### src/rtl/spi_line_fill.sv
// spi_line_fill: fills one cache line from SPI flash (READ 0x03) into the
// 256x16 cache data RAM. Each line is packed into little-endian 16-bit words.
module spi_line_fill #(
    parameter int unsigned LINE_WORDS = 8,
    parameter int unsigned SCK_DIV    = 1
) (
    input  logic        CLK,
    input  logic        RESETn,
    input  logic        fill_req,
    input  logic [23:0] fill_addr,
    input  logic [7:0]  fill_base,
    output logic        fill_busy,
    output logic        fill_done,
    output logic        sck,
    output logic        csb,
    output logic        mosi,
    input  logic        miso,
    output logic        ram_en,
    output logic [1:0]  ram_we,
    output logic [7:0]  ram_a,
    output logic [15:0] ram_di
);

    localparam int unsigned NBITS      = 32 + 16 * LINE_WORDS;
    localparam int unsigned CNT_W      = $clog2(NBITS);
    localparam int unsigned DIV_W      = 4;
    localparam int unsigned GAP_W      = 5;
    localparam int unsigned ALIGN_BITS = $clog2(LINE_WORDS * 2);
    localparam logic [23:0] ADDR_MASK  = ~((24'd1 << ALIGN_BITS) - 24'd1);

    typedef enum logic [1:0] {S_IDLE, S_SHIFT, S_GAP} state_e;

    state_e             state_q, state_d;
    logic               csb_q, csb_d;
    logic               sck_q, sck_d;
    logic               mosi_q, mosi_d;
    logic               busy_q, busy_d;
    logic               done_q, done_d;
    logic               ram_en_q, ram_en_d;
    logic [1:0]         ram_we_q, ram_we_d;
    logic [7:0]         ram_a_q, ram_a_d;
    logic [15:0]        ram_di_q, ram_di_d;
    logic [31:0]        tx_q, tx_d;
    logic [15:0]        sreg_q, sreg_d;
    logic [7:0]         base_q, base_d;
    logic [7:0]         word_idx_q, word_idx_d;
    logic [CNT_W-1:0]   bit_cnt_q, bit_cnt_d;
    logic [DIV_W-1:0]   div_q, div_d;
    logic [GAP_W-1:0]   gap_cnt_q, gap_cnt_d;
    logic               wr_pend_q, wr_pend_d;

    logic div_tc;
    logic sck_fall;
    logic last_bit;
    logic gap_tc;

    assign div_tc   = (div_q == DIV_W'(SCK_DIV - 1));
    assign sck_fall = (state_q == S_SHIFT) && div_tc && sck_q;
    assign last_bit = (bit_cnt_q == CNT_W'(NBITS - 1));
    assign gap_tc   = (gap_cnt_q == GAP_W'(2 * SCK_DIV - 1));

    // State register
    always_ff @(posedge CLK or negedge RESETn) begin
        if (!RESETn) state_q <= S_IDLE;
        else         state_q <= state_d;
    end

    // Next-state logic: IDLE -> SHIFT -> GAP -> IDLE
    always_comb begin
        state_d = state_q;
        unique case (state_q)
            S_IDLE:  if (fill_req)             state_d = S_SHIFT;
            S_SHIFT: if (sck_fall && last_bit) state_d = S_GAP;
            S_GAP:   if (gap_tc)               state_d = S_IDLE;
            default:                           state_d = S_IDLE;
        endcase
    end

    // Output/datapath next values: SPI shifting, word packing, RAM write pulse
    always_comb begin
        csb_d      = csb_q;
        sck_d      = sck_q;
        mosi_d     = mosi_q;
        busy_d     = busy_q;
        done_d     = 1'b0;
        ram_en_d   = 1'b0;
        ram_we_d   = 2'b00;
        ram_a_d    = ram_a_q;
        ram_di_d   = ram_di_q;
        tx_d       = tx_q;
        sreg_d     = sreg_q;
        base_d     = base_q;
        word_idx_d = word_idx_q;
        bit_cnt_d  = bit_cnt_q;
        div_d      = div_q;
        gap_cnt_d  = gap_cnt_q;
        wr_pend_d  = 1'b0;

        // A completed word is written one cycle after its last bit is sampled
        if (wr_pend_q) begin
            ram_en_d   = 1'b1;
            ram_we_d   = 2'b11;
            ram_a_d    = base_q + word_idx_q;
            ram_di_d   = {sreg_q[7:0], sreg_q[15:8]};
            word_idx_d = word_idx_q + 8'd1;
        end

        unique case (state_q)
            S_IDLE: begin
                if (fill_req) begin
                    tx_d       = {8'h03, fill_addr & ADDR_MASK};
                    mosi_d     = 1'b0;
                    base_d     = fill_base;
                    csb_d      = 1'b0;
                    busy_d     = 1'b1;
                    sck_d      = 1'b0;
                    div_d      = '0;
                    bit_cnt_d  = '0;
                    word_idx_d = '0;
                    sreg_d     = '0;
                end
            end
            S_SHIFT: begin
                if (div_tc) begin
                    div_d = '0;
                    sck_d = !sck_q;
                    if (!sck_q) begin
                        // Rising SCK: sample miso, data phase only
                        if (bit_cnt_q >= CNT_W'(32)) begin
                            sreg_d    = {sreg_q[14:0], miso};
                            wr_pend_d = (bit_cnt_q[3:0] == 4'hF);
                        end
                    end else if (last_bit) begin
                        csb_d     = 1'b1;
                        mosi_d    = 1'b0;
                        gap_cnt_d = '0;
                    end else begin
                        // Falling SCK: advance to next outgoing bit
                        bit_cnt_d = bit_cnt_q + CNT_W'(1);
                        tx_d      = {tx_q[30:0], 1'b0};
                        mosi_d    = tx_q[30];
                    end
                end else begin
                    div_d = div_q + DIV_W'(1);
                end
            end
            S_GAP: begin
                gap_cnt_d = gap_cnt_q + GAP_W'(1);
                if (gap_tc) begin
                    done_d = 1'b1;
                    busy_d = 1'b0;
                end
            end
            default: ;
        endcase
    end

    // Datapath and output registers
    always_ff @(posedge CLK or negedge RESETn) begin
        if (!RESETn) begin
            csb_q      <= 1'b1;
            sck_q      <= 1'b0;
            mosi_q     <= 1'b0;
            busy_q     <= 1'b0;
            done_q     <= 1'b0;
            ram_en_q   <= 1'b0;
            ram_we_q   <= 2'b00;
            ram_a_q    <= '0;
            ram_di_q   <= '0;
            tx_q       <= '0;
            sreg_q     <= '0;
            base_q     <= '0;
            word_idx_q <= '0;
            bit_cnt_q  <= '0;
            div_q      <= '0;
            gap_cnt_q  <= '0;
            wr_pend_q  <= 1'b0;
        end else begin
            csb_q      <= csb_d;
            sck_q      <= sck_d;
            mosi_q     <= mosi_d;
            busy_q     <= busy_d;
            done_q     <= done_d;
            ram_en_q   <= ram_en_d;
            ram_we_q   <= ram_we_d;
            ram_a_q    <= ram_a_d;
            ram_di_q   <= ram_di_d;
            tx_q       <= tx_d;
            sreg_q     <= sreg_d;
            base_q     <= base_d;
            word_idx_q <= word_idx_d;
            bit_cnt_q  <= bit_cnt_d;
            div_q      <= div_d;
            gap_cnt_q  <= gap_cnt_d;
            wr_pend_q  <= wr_pend_d;
        end
    end

    assign csb       = csb_q;
    assign sck       = sck_q;
    assign mosi      = mosi_q;
    assign fill_busy = busy_q;
    assign fill_done = done_q;
    assign ram_en    = ram_en_q;
    assign ram_we    = ram_we_q;
    assign ram_a     = ram_a_q;
    assign ram_di    = ram_di_q;

endmodule

### config.mk
export PLATFORM = ihp-sg13g2
export DESIGN_NAME = spi_line_fill
export DESIGN_NICKNAME = d
export VERILOG_FILES = /design/src/rtl/spi_line_fill.sv
export SDC_FILE = /design/constraint.sdc
export NUM_CORES = 1
export LEC_CHECK = 0
export BUFFER_PORTS_ARGS = -buffer_cell sg13g2_buf_2
export CORE_MARGIN = 22
export CORE_UTILIZATION = 40
export CTS_BUF_LIST = sg13g2_buf_4
export DETAILED_ROUTE_END_ITERATION = 12
export HOLD_SLACK_MARGIN = 0.15
export SYNTH_ARGS = -nofsm -noshare
export SYNTH_HDL_FRONTEND = slang
export SYNTH_SLANG_ARGS = --single-unit
### constraint.sdc
create_clock -name CLK -period 2.5 [get_ports CLK]
set_input_delay 0.625 -clock CLK [delete_from_list [all_inputs] [get_ports CLK]]
set_output_delay 0.625 -clock CLK [all_outputs]
set_load 0.01 [all_outputs]
==> out/qor.csv, run 1 <==
stage,metric,value,unit
grt,largest net degree at the start of global routing,17,
timing,period utilization,69.7,%
power_and_ir_drop,Pleak,820,nW
clock_network,Post-CTS Setup Bufs,0,
routing,1st-iter DRT viols,142,
die,Die W,195,µm
placed_design,Buffers on Ports,63,
grt,initial antenna violation count,0,
clock_network,CTS tree,done,
clock_network,CTS clock-pin slew for the worst setup and hold paths,50,ps
timing,RSZ-0062 raised after global routing,false,
yosys,Cell variety after synth,30,
yosys,post-synthesis sequential area ratio,58.8,%
clock_network,H-tree depth,4,
placed_design,global placer's final weighted congestion,0.527,
clock_network,CTS Root Cell,buf_4,
hold_path,HP Class,reg2reg,
die,Total Die Area,0.0379,mm²
status,status,"complete, but fails checks",
yosys,syn_area_per_cell,18.5,µm²
yosys,post-synth top area share,58.8,%
clock_network,Post-CTS Resized,0,
finish,fillers,1315,
finish,share of cells above drive strength 1,14.6,%
worst_setup_path,crit path max fanout,8,
grt,global route overflow,0,
die,Well Taps,0,
grt,vias in the first global route,3671,
die,area of the core,0.0221,mm²
timing,max-fanout violation count,1,
worst_setup_path,kind of critical path,reg2reg,
clock_network,CTS sink count,109,
timing,Final min period,1740,ps
grt,first-pass GRT wire length,23400,µm
placed_design,HPWL after detailed placement,11100,µm
yosys,Synth area leaders,"dfrbpq_1 59%, o21ai_1 6.1%, mux2_1 6.0%, inv_1 3.1%, a22oi_1 2.9%",
yosys,syn_nets,527,
finish,register area,0.00534,mm²
routing,via count,3539,
routing,Vias/cell,6.09,
routing,Pre-antenna DRT Iters,4,
power_and_ir_drop,Peak VDD IR,4660,µV
finish,Finished Layout Cells,581,
timing,Max transition margin,80.1,%
clock_network,Hold Buf Count CTS,0,
yosys,mapped cell area,0.00908,mm²
finish,Layout Utilization,44.6,%
timing,Final setup viols,0,
finish,Nets,616,
worst_setup_path,nature of the critical path startpoint,flop,
worst_setup_path,arrival time of the worst setup path,1910,ps
power_and_ir_drop,pwr dens,301,mW/mm²
routing,DRC Markers,0,
routing,routed len/inst,24.8,µm
timing,fmax,574,MHz
clock_network,Max Buffers Root-to-Sink,2,
finish,area delta synth->final,8.63,%
yosys,Yosys Warn Count,1,
clock_network,Num CTS Buffers,17,
routing,Final ANT Viol Nets,0,
worst_setup_path,WP data required,2670,ps
finish,antenna cell count,0,
placed_design,Cell Count Post-Placement,561,
flow_run,MaxCap Viol Count,0,
die,Top Ports,68,
die,Initial Util,41.0,%
status,failing checks,fanout limit,
timing,slew of the pin with the lowest slew margin,498,ps
timing,skew final,7.38,ps
die,die height,195,µm
die,row cnt,39,
routing,DRT Wirelength,14400,µm
yosys,Yosys top cell by area,dfrbpq_1,
timing,final hold violation count,0,
yosys,Yosys reg bits,109,
timing,final setup TNS,0,ps
grt,gr usage total,5.26,%
timing,WHS,297,ps
yosys,Cells after Synth,491,
finish,multi-input logic area,0.00308,mm²
timing,max-slew violations,0,
worst_setup_path,CP endpoint kind,flop,
clock_network,clock latency on the worst-skew pair,300,ps
==> stage by stage <==
stage	area (µm²)	setup WS (ps)	power, W
3_5_place_dp	9610	775	0.00239
5_1_grt	9870	572	0.00305
3_3_place_gp	9610	828	0.00239
6_report	9870	757	0.00297
2_1_floorplan	9080	1070	0.00234
4_1_cts	9870	749	0.00299
==> kinds of logic (layout without fill, tap and decap cells) <==
logic type | Yosys count | in the layout | share of synthesized area, %
mux | 30 | 30 | 5.99
buf+inv | 90 | 180 | 7.33
flops | 109 | 109 | 58.8
xor+xnor | 26 | 26 | 4.15
compound gates | 99 | 99 | 10.6
simple gates | 137 | 137 | 13.1
==> metal layers <==
metal   up-vias  wire length (µm)  global-route usage, %  share of wire (%)
Metal4        0               173                      0                1.2
Metal3       39              6420                   8.50                 44
Metal1     1907                 -                      -                  -
Metal5        -                 0                      0                  0
Metal2     1593              7840                   13.0                 54
==> area by class of cell <==
| type | count | area share (%) |
|---|---|---|
| Sequential cell | 109 | 54.1 |
| Multi-Input combinational cell | 292 | 31.2 |
| Timing Repair Buffer | 108 | 9.16 |
| Inverter | 52 | 2.87 |
| Clock buffer | 17 | 2.50 |
| Clock inverter | 3 | 0.165 |
==> cell usage after synthesis (all sizes together) <==
library cell / count
a21o: 3
nand2b: 5
buf: 38
xnor2: 13
inv: 52
and4: 3
nand3b: 3
nand2: 31
a21oi: 9
nand4: 7
or3: 1
dfrbpq: 109
nand3: 27
o21ai: 61
or4: 1
a221oi: 2
and2: 10
nor2: 34
nor2b: 3
nor3: 6
a22oi: 24
nor4: 2
or2: 4
mux2: 30
xor2: 13
==> layout by cell type, fill, tap and decap left out, types with 24 or more instances in the layout <==
master    synthesis  final
buf_2             2     66
o21ai_1          61     61
dfrbpq_1        109    109
buf_1            28     42
nand2_1          31     31
mux2_1           30     30
inv_1            52     55
nor2_1           34     34
nand3_1          27     27
a22oi_1          24     24
==> worst paths after layout <==
kind	from	to	cells past startpoint	slack, ps
setup / recovery	state_q[1]	tx_q[21]	8	760
hold / removal	tx_q[26]	tx_q[27]	2	300
setup reg to reg	state_q[1]	tx_q[21]	8	760
hold reg to reg	tx_q[26]	tx_q[27]	2	300
max in group asynchronous	RESETn	ram_a[3]	4	1320
min in group asynchronous	RESETn	tx_q[11]	2	690
==> flip-flops by register name, indices dropped and copies added, names as in the netlist, 2 cells and up <==
signal / count
tx_q: 27
div_q: 4
gap_cnt_q: 5
word_idx_q: 8
ram_a: 8
ram_di: 16
sreg_q: 16
bit_cnt_q: 8
state_q: 2
base_q: 8
==> power by group <==
part	internal (W)	switching [W]	total, W
logic	0.0000285	0.0000368	0.0000653
clock network	0.000252	0.000355	0.000608
registers	0.00229	0.00000785	0.00229
==> critical path: stages, from the launching register on <==
cell	delay [ps]
dfrbpq_1	230
nand2b_2	170
nor4_2	360
and2_1	230
buf_1	170
buf_1	150
buf_1	170
a22oi_1	90
o21ai_1	50
No activity file was read; power rests on OpenSTA's default activity.
==> run 2: changes to the inputs <==
--- a/config.mk
+++ b/config.mk
@@ -5,6 +5,7 @@
 export SDC_FILE = /design/constraint.sdc
 export NUM_CORES = 1
 export LEC_CHECK = 0
+export ABC_AREA = 1
 export BUFFER_PORTS_ARGS = -buffer_cell sg13g2_buf_2
 export CORE_MARGIN = 22
 export CORE_UTILIZATION = 40
==> constraint.sdc (replaced) <==
create_clock -name CLK -period 1.68 [get_ports CLK]
set_input_delay 0.42 -clock CLK [delete_from_list [all_inputs] [get_ports CLK]]
set_output_delay 0.42 -clock CLK [all_outputs]
set_load 0.01 [all_outputs]
==> run 2 against run 1 <==
The run still ends with fanout limit unresolved. Critical path depth increased by 2. Die area fell by 4.1%. Non-clock buffer count grew 6. Cell area shrank 1.8%. Clock power is 48% higher. Critical endpoint unchanged. Highest routed layer unchanged.
==> out/qor.csv, run 2 <==
stage,metric,value,unit,change
status,status,"complete, but fails checks",,
status,failing checks,fanout limit,,
worst_setup_path,WP data required,1860,ps,-810 ps
worst_setup_path,Worst Path Buf+Inv,3,,unchanged
finish,share of cells above drive strength 1,14.9,%,+0.23 points
yosys,post-synth top area share,62.1,%,+3.3 points
timing,WHS,281,ps,-15.4 ps
die,Top Ports,68,,unchanged
clock_network,CTS tree,done,,
grt,largest net degree at the start of global routing,17,,unchanged
die,die height,191,µm,-2.1%
timing,Max transition margin,84.6,%,+4.4 points
yosys,Most used DFF post-synth,dfrbpq_1,,
clock_network,clock latency on the worst-skew pair,300,ps,about the same
finish,Layout Utilization,46.1,%,+1.5 points
timing,fmax,669,MHz,+17%
worst_setup_path,cell chain of the critical path,nor2_1 -> nand3_1 -> nor2_2 -> nor2_1 -> a21oi_2 -> inv_2 -> a21oi_2 -> buf_1 -> buf_1 -> o21ai_1,,
timing,max-slew violations,0,,unchanged
worst_setup_path,kind of critical path,reg2reg,,
placed_design,global placer's final weighted congestion,0.503,,-4.6%
finish,number of flip-flops in the largest register,27,,unchanged
power_and_ir_drop,P_sw,0.00117,W,+190%
clock_network,H-tree depth,4,,unchanged
routing,Vias/cell,5.68,,-6.8%
timing,slew of the pin with the lowest slew margin,387,ps,-111 ps
die,Die W,191,µm,-2.1%
clock_network,CTS sink count,109,,unchanged
yosys,Yosys Warn Count,1,,unchanged
timing,skew final,5.54,ps,-1.84 ps
die,Well Taps,0,,unchanged
grt,initial antenna violation count,0,,unchanged
finish,antenna cell count,0,,unchanged
worst_setup_path,cell family with most CP delay,simple AND/OR/NAND/NOR gates,,
timing,Final WS setup,186,ps,-571 ps
worst_setup_path,CP endpoint kind,flop,,
finish,"commonest non-fill, non-tap cell in the layout",dfrbpq_1,,
timing,Final min period,1490,ps,-249 ps
finish,area delta synth->final,12.7,%,
yosys,Synth area leaders,"dfrbpq_1 62%, nand2_1 8.4%, o21ai_1 4.3%, inv_1 4.2%, a21oi_1 3.8%",,
yosys,post-synthesis sequential area ratio,62.1,%,+3.3 points
yosys,Yosys reg bits,109,,unchanged
power_and_ir_drop,Pleak,747,nW,-8.9%
finish,Largest Register,tx_q,,
power_and_ir_drop,Peak VDD IR,7260,µV,+56%
placed_design,pre-CTS setup slack,-29.8,ps,-805 ps
yosys,syn_area_per_cell,17.1,µm²,-7.6%
yosys,mapped cell area,0.00860,mm²,-5.3%
flow_run,MaxCap Viol Count,0,,unchanged
clock_network,CTS clock-pin slew for the worst setup and hold paths,50,ps,about the same
yosys,syn_nets,539,,+2.3%
worst_setup_path,nature of the critical path startpoint,flop,,
finish,"commonest non-fill, non-tap cells in the layout","109 x dfrbpq_1, 100 x nand2_1, 69 x inv_1",,
die,row cnt,38,,-2.6%
yosys,Synth top cells by count,"109 x dfrbpq_1, 100 x nand2_1, 66 x inv_1, 45 x nor2_1, 41 x o21ai_1",,
timing,RSZ-0062 raised after global routing,false,,
power_and_ir_drop,Pwr Total,0.00614,W,+110%
clock_network,Num CTS Buffers,17,,unchanged
clock_network,CTS Root Cell,buf_4,,
power_and_ir_drop,Internal Pwr Total,0.00497,W,+94%
yosys,Cells after Synth,503,,+2.4%
grt,global route overflow,0,,unchanged
placed_design,Buffers on Ports,63,,unchanged
power_and_ir_drop,Flop pwr share,72.4,%,-4.9 points
worst_setup_path,crit path max fanout,8,,unchanged
grt,gr usage total,5.52,%,+0.26 points
yosys,Yosys top cell by area,dfrbpq_1,,
grt,first-pass GRT wire length,23500,µm,+0.43%
yosys,"count leader, synth",dfrbpq_1,,
die,area of the core,0.0210,mm²,-5.1%
clock_network,Hold Buf Count CTS,0,,unchanged
finish,Nets,654,,+6.2%
routing,DRT Wirelength,14300,µm,-0.97%
routing,Pre-antenna DRT Iters,4,,unchanged
routing,routed len/inst,23.1,µm,-7.0%
die,Total Die Area,0.0363,mm²,-4.1%
worst_setup_path,arrival time of the worst setup path,1670,ps,-240 ps
worst_setup_path,"Max stage delay cell, worst path",dfrbpq_1,,
routing,1st-iter DRT viols,149,,+4.9%
placed_design,Cell Count Post-Placement,599,,+6.8%
die,Initial Util,40.9,%,-0.11 points
worst_setup_path,max incr delay on CP,210,ps,-150 ps
timing,Final setup viols,0,,unchanged
placed_design,HPWL after detailed placement,11200,µm,about the same
grt,vias in the first global route,3739,,+1.9%
routing,via count,3513,,-0.73%
power_and_ir_drop,power share of the clock group,14.7,%,-5.8 points
finish,Finished Layout Cells,619,,+6.5%
yosys,Cell variety after synth,27,,-10%
timing,period utilization,88.9,%,+19 points
timing,max-fanout violation count,1,,unchanged
routing,DRC Markers,0,,unchanged
clock_network,Post-CTS Setup Bufs,0,,unchanged
power_and_ir_drop,Comb pwr share,12.9,%,+11 points
power_and_ir_drop,switching part of the total,19.0,%,+5.6 points
routing,Final ANT Viol Nets,0,,unchanged
clock_network,Max Buffers Root-to-Sink,2,,unchanged
timing,final hold violation count,0,,unchanged
hold_path,HP Class,in2reg,,
power_and_ir_drop,pwr dens,633,mW/mm²,+110%
[run 2: cell count changes after synthesis, moves of 13 or more]
cell and change:
nand2_1 +69, a21oi_1 +27, o21ai_1 -20, inv_1 +14, a22oi_1 -13, mux2_1 -21
[run 2: power by group through the flow]
stage | clock (W) | sequential (W) | combinational, W
3_5_place_dp | 0 | 0.00450 | 0.000803
4_1_cts | 0.000944 | 0.00445 | 0.000803
3_3_place_gp | 0 | 0.00448 | 0.000766
5_1_grt | 0.00104 | 0.00448 | 0.000909
6_report | 0.000902 | 0.00444 | 0.000795
2_1_floorplan | 0 | 0.00444 | 0.000562
[run 2: area by class of cell]
class                      instances  area [µm²]
fill                            1270       11300
inverter                          69         385
clock inverter                     3        16.3
clock buffer                      17         247
sequential                       109        5340
timing repair buffer             114         962
multi-input combinational        307        2750
[run 2: kinds of logic (layout without fill, tap and decap cells)]
kind of cell	after synthesis	after routing	synth area share, %
buf+inv	87	203	6.01
simple gates	191	191	17.4
compound gates	94	94	10.5
xor+xnor	13	13	2.19
flops	109	109	62.1
mux	9	9	1.90
[run 2: repair_timing]
action                                  4_1_cts  5_1_grt
gates resized for setup                       0        1
endpoints found under the setup margin        0        7
hold endpoints to repair                      0        0
[run 2: final timing paths]
check	from	end	slack, ps	cells after the start
max	div_q[0]	tx_q[21]	190	10
min	fill_addr[4]	tx_q[4]	280	3
max reg2reg	div_q[0]	tx_q[21]	190	10
min reg2reg	div_q[3]	div_q[3]	300	1
max in group asynchronous	RESETn	bit_cnt_q[2]	790	3
min in group asynchronous	RESETn	fill_busy	490	2
[run 2: worst min-delay path: stages]
cell and delay [ps]:
buf_2 60, nand2_1 30, o21ai_1 40
[run 2: stage by stage]
| step | area, µm² | TNS, ps |
|---|---|---|
| finish | 9690 | 0 |
| floorplan | 8600 | 0 |
| global route | 9690 | 0 |
| global placement | 9430 | -5.84 |
| detailed placement | 9430 | -50.0 |
| CTS | 9690 | 0 |
[run 2: per-layer routing]
metal | wire length, µm | share of wire (%) | vias to the layer above | GRT usage, %
Metal1 | - | - | 1938 | -
Metal2 | 7770 | 54 | 1554 | 13.7
Metal3 | 6390 | 45 | 21 | 8.85
Metal4 | 133 | 0.93 | 0 | 0.0989
Metal5 | 0 | 0 | - | 0
==> run 3: changes to the inputs <==
==> constraint.sdc (replaced) <==
create_clock -name CLK -period 1.4 [get_ports CLK]
set_input_delay 0.35 -clock CLK [delete_from_list [all_inputs] [get_ports CLK]]
set_output_delay 0.35 -clock CLK [all_outputs]
set_load 0.01 [all_outputs]
==> run 3 against run 2 <==
The run still ends with fanout limit unresolved. Non-clock buffer count up 28. Sequential power grew 20%. Sequential share of layout area down 1.8 points. Clock skew grew 0.70 ps. Critical endpoint is now div_q[0]. Largest cell class unchanged. Die area unchanged. Count of clock-buffer cells in the layout is the same.
==> out/qor.csv, run 3 (synthesized netlist as in run 2, its figures left out) <==
stage,metric,value,unit,change
worst_setup_path,Worst Path Buf+Inv,11,,+8
finish,area delta synth->final,16.6,%,
worst_setup_path,WP data required,1580,ps,-280 ps
power_and_ir_drop,Peak VDD IR,11000,µV,+51%
timing,Final setup viols,0,,unchanged
clock_network,Max Buffers Root-to-Sink,2,,unchanged
timing,Final min period,1340,ps,-155 ps
timing,final hold violation count,0,,unchanged
flow_run,MaxCap Viol Count,0,,unchanged
routing,Final ANT Viol Nets,0,,unchanged
finish,Largest Register,tx_q,,
die,area of the core,0.0210,mm²,unchanged
worst_setup_path,max incr delay on CP,210,ps,about the same
routing,Pre-antenna DRT Iters,4,,unchanged
die,Total Die Area,0.0363,mm²,unchanged
finish,number of flip-flops in the largest register,27,,unchanged
grt,first-pass GRT wire length,22500,µm,-4.2%
clock_network,CTS clock-pin slew for the worst setup and hold paths,50,ps,about the same
placed_design,global placer's final weighted congestion,0.500,,-0.56%
timing,max-slew violations,0,,unchanged
routing,via count,3596,,+2.4%
die,Die W,191,µm,unchanged
worst_setup_path,cell chain of the critical path,nor2_2 -> nand3_1 -> buf_1 -> buf_1 -> buf_1 -> buf_1 -> buf_1 -> buf_1 -> buf_1 -> buf_1 -> buf_1 -> buf_1 -> buf_1 -> nand3b_1 -> nand2_1,,
worst_setup_path,crit path max fanout,3,,-5
grt,initial antenna violation count,0,,unchanged
grt,largest net degree at the start of global routing,17,,unchanged
grt,gr usage total,5.30,%,-0.22 points
clock_network,CTS sink count,109,,unchanged
grt,global route overflow,0,,unchanged
clock_network,CTS Root Cell,buf_4,,
clock_network,H-tree depth,4,,unchanged
clock_network,CTS tree,done,,
worst_setup_path,CP endpoint kind,flop,,
worst_setup_path,"Max stage delay cell, worst path",dfrbpq_2,,
finish,antenna cell count,0,,unchanged
worst_setup_path,cell family with most CP delay,buffers and inverters,,
timing,skew final,6.25,ps,+0.705 ps
status,failing checks,fanout limit,,
clock_network,Hold Buf Count CTS,0,,unchanged
routing,DRT Wirelength,14400,µm,+0.58%
timing,max-fanout violation count,1,,unchanged
finish,Nets,682,,+4.3%
routing,1st-iter DRT viols,134,,-10%
placed_design,Buffers on Ports,63,,unchanged
worst_setup_path,kind of critical path,reg2reg,,
placed_design,HPWL after detailed placement,10800,µm,-2.7%
die,die height,191,µm,unchanged
finish,fillers,1258,,-0.94%
timing,fmax,747,MHz,+12%
routing,DRC Markers,0,,unchanged
die,row cnt,38,,unchanged
clock_network,clock latency on the worst-skew pair,290,ps,about the same
status,status,"complete, but fails checks",,
finish,"commonest non-fill, non-tap cells in the layout","104 x dfrbpq_1, 95 x nand2_1, 71 x buf_2",,
timing,WHS,232,ps,-49.3 ps
finish,"commonest non-fill, non-tap cell in the layout",dfrbpq_1,,
timing,period utilization,95.6,%,+6.7 points
finish,Layout Utilization,47.7,%,+1.6 points
clock_network,Num CTS Buffers,17,,unchanged
routing,routed len/inst,22.2,µm,-3.8%
hold_path,HP Class,in2reg,,
worst_setup_path,nature of the critical path startpoint,flop,,
routing,Vias/cell,5.56,,-2.1%
timing,slew of the pin with the lowest slew margin,236,ps,-151 ps
finish,share of cells above drive strength 1,18.9,%,+4.0 points
die,Well Taps,0,,unchanged
timing,RSZ-0062 raised after global routing,true,,
power_and_ir_drop,pwr dens,747,mW/mm²,+18%
grt,vias in the first global route,3655,,-2.2%
worst_setup_path,critical path's most frequent cell,buf_1,,
die,Top Ports,68,,unchanged
die,Initial Util,40.9,%,unchanged
power_and_ir_drop,Pleak,731,nW,-2.1%
timing,Max transition margin,90.6,%,+6.0 points
worst_setup_path,arrival time of the worst setup path,1520,ps,-150 ps
## run 3: cell types whose count changed in the layout (fill, tap and decap cells not counted), moves of 2 or more
| cell | previous run | this run |
|---|---|---|
| nor2_2 | 2 | 5 |
| buf_2 | 65 | 71 |
| nor2_1 | 45 | 42 |
| dfrbpq_1 | 109 | 104 |
| inv_1 | 69 | 66 |
| nor3_1 | 15 | 13 |
| nor3_2 | 1 | 3 |
| nand2_2 | 0 | 5 |
| buf_1 | 48 | 64 |
| nand2_1 | 100 | 95 |
| dfrbpq_2 | 0 | 5 |
| buf_4 | 17 | 22 |
| inv_2 | 2 | 4 |
## run 3: final timing paths
kind,startpoint,endpoint,slack [ps],depth (start not counted)
max in group asynchronous,RESETn,ram_a[7],640,3
min,fill_addr[4],tx_q[4],230,3
max,div_q[1],div_q[0],60,15
min in group asynchronous,RESETn,tx_q[25],320,1
min reg2reg,tx_q[25],tx_q[26],290,2
max reg2reg,div_q[1],div_q[0],60,15
## run 3: cell type report
cell class,instances,area [µm²],area share [%]
Clock inverter,3,16.3,0.163
Clock buffer,17,247,2.46
Timing Repair Buffer,142,1230,12.2
Sequential cell,109,5350,53.3
Multi-Input combinational cell,307,2790,27.8
Inverter,69,401,4.00
## run 3: what timing repair did
action	in CTS	in global routing
setup buffers	0	15
setup endpoints to repair	13	38
hold endpoints to repair	0	0
resized for setup	2	19
pin swaps	0	5
## run 3: tightest hold or removal path, delay by kind of cell
family	cells	cell delay (ps)
AOI/OAI and AO/OA	1	50
buffers and inverters	1	60
and+or+nand+nor	1	30
## run 3: per-layer routing
metal / vias up / GRT usage [%] / wire [µm]
Metal2: 1585 / 13.0 / 7760
Metal3: 26 / 8.68 / 6500
Metal5: - / 0 / 0
Metal1: 1985 / - / -
Metal4: 0 / 0 / 119
## run 3: stage by stage
stage | total power (W) | TNS (ps) | cell area, µm² | setup slack, ps | cells
2_1_floorplan | 0.00600 | -58.4 | 8630 | -50.4 | 503
3_3_place_gp | 0.00633 | -127 | 9590 | -27.3 | 612
3_5_place_dp | 0.00638 | -346 | 9590 | -43.4 | 612
4_1_cts | 0.00748 | 0 | 9850 | 20.8 | 632
5_1_grt | 0.00781 | -78.0 | 10000 | -44.7 | 647
6_report | 0.00749 | 0 | 10000 | 61.6 | 647
## run 3: where the power goes
part           total, W  internal [W]  switching [W]
clock           0.00111      0.000452       0.000653
sequential      0.00534       0.00509       0.000246
combinational   0.00105      0.000492       0.000553
total           0.00749       0.00604        0.00145
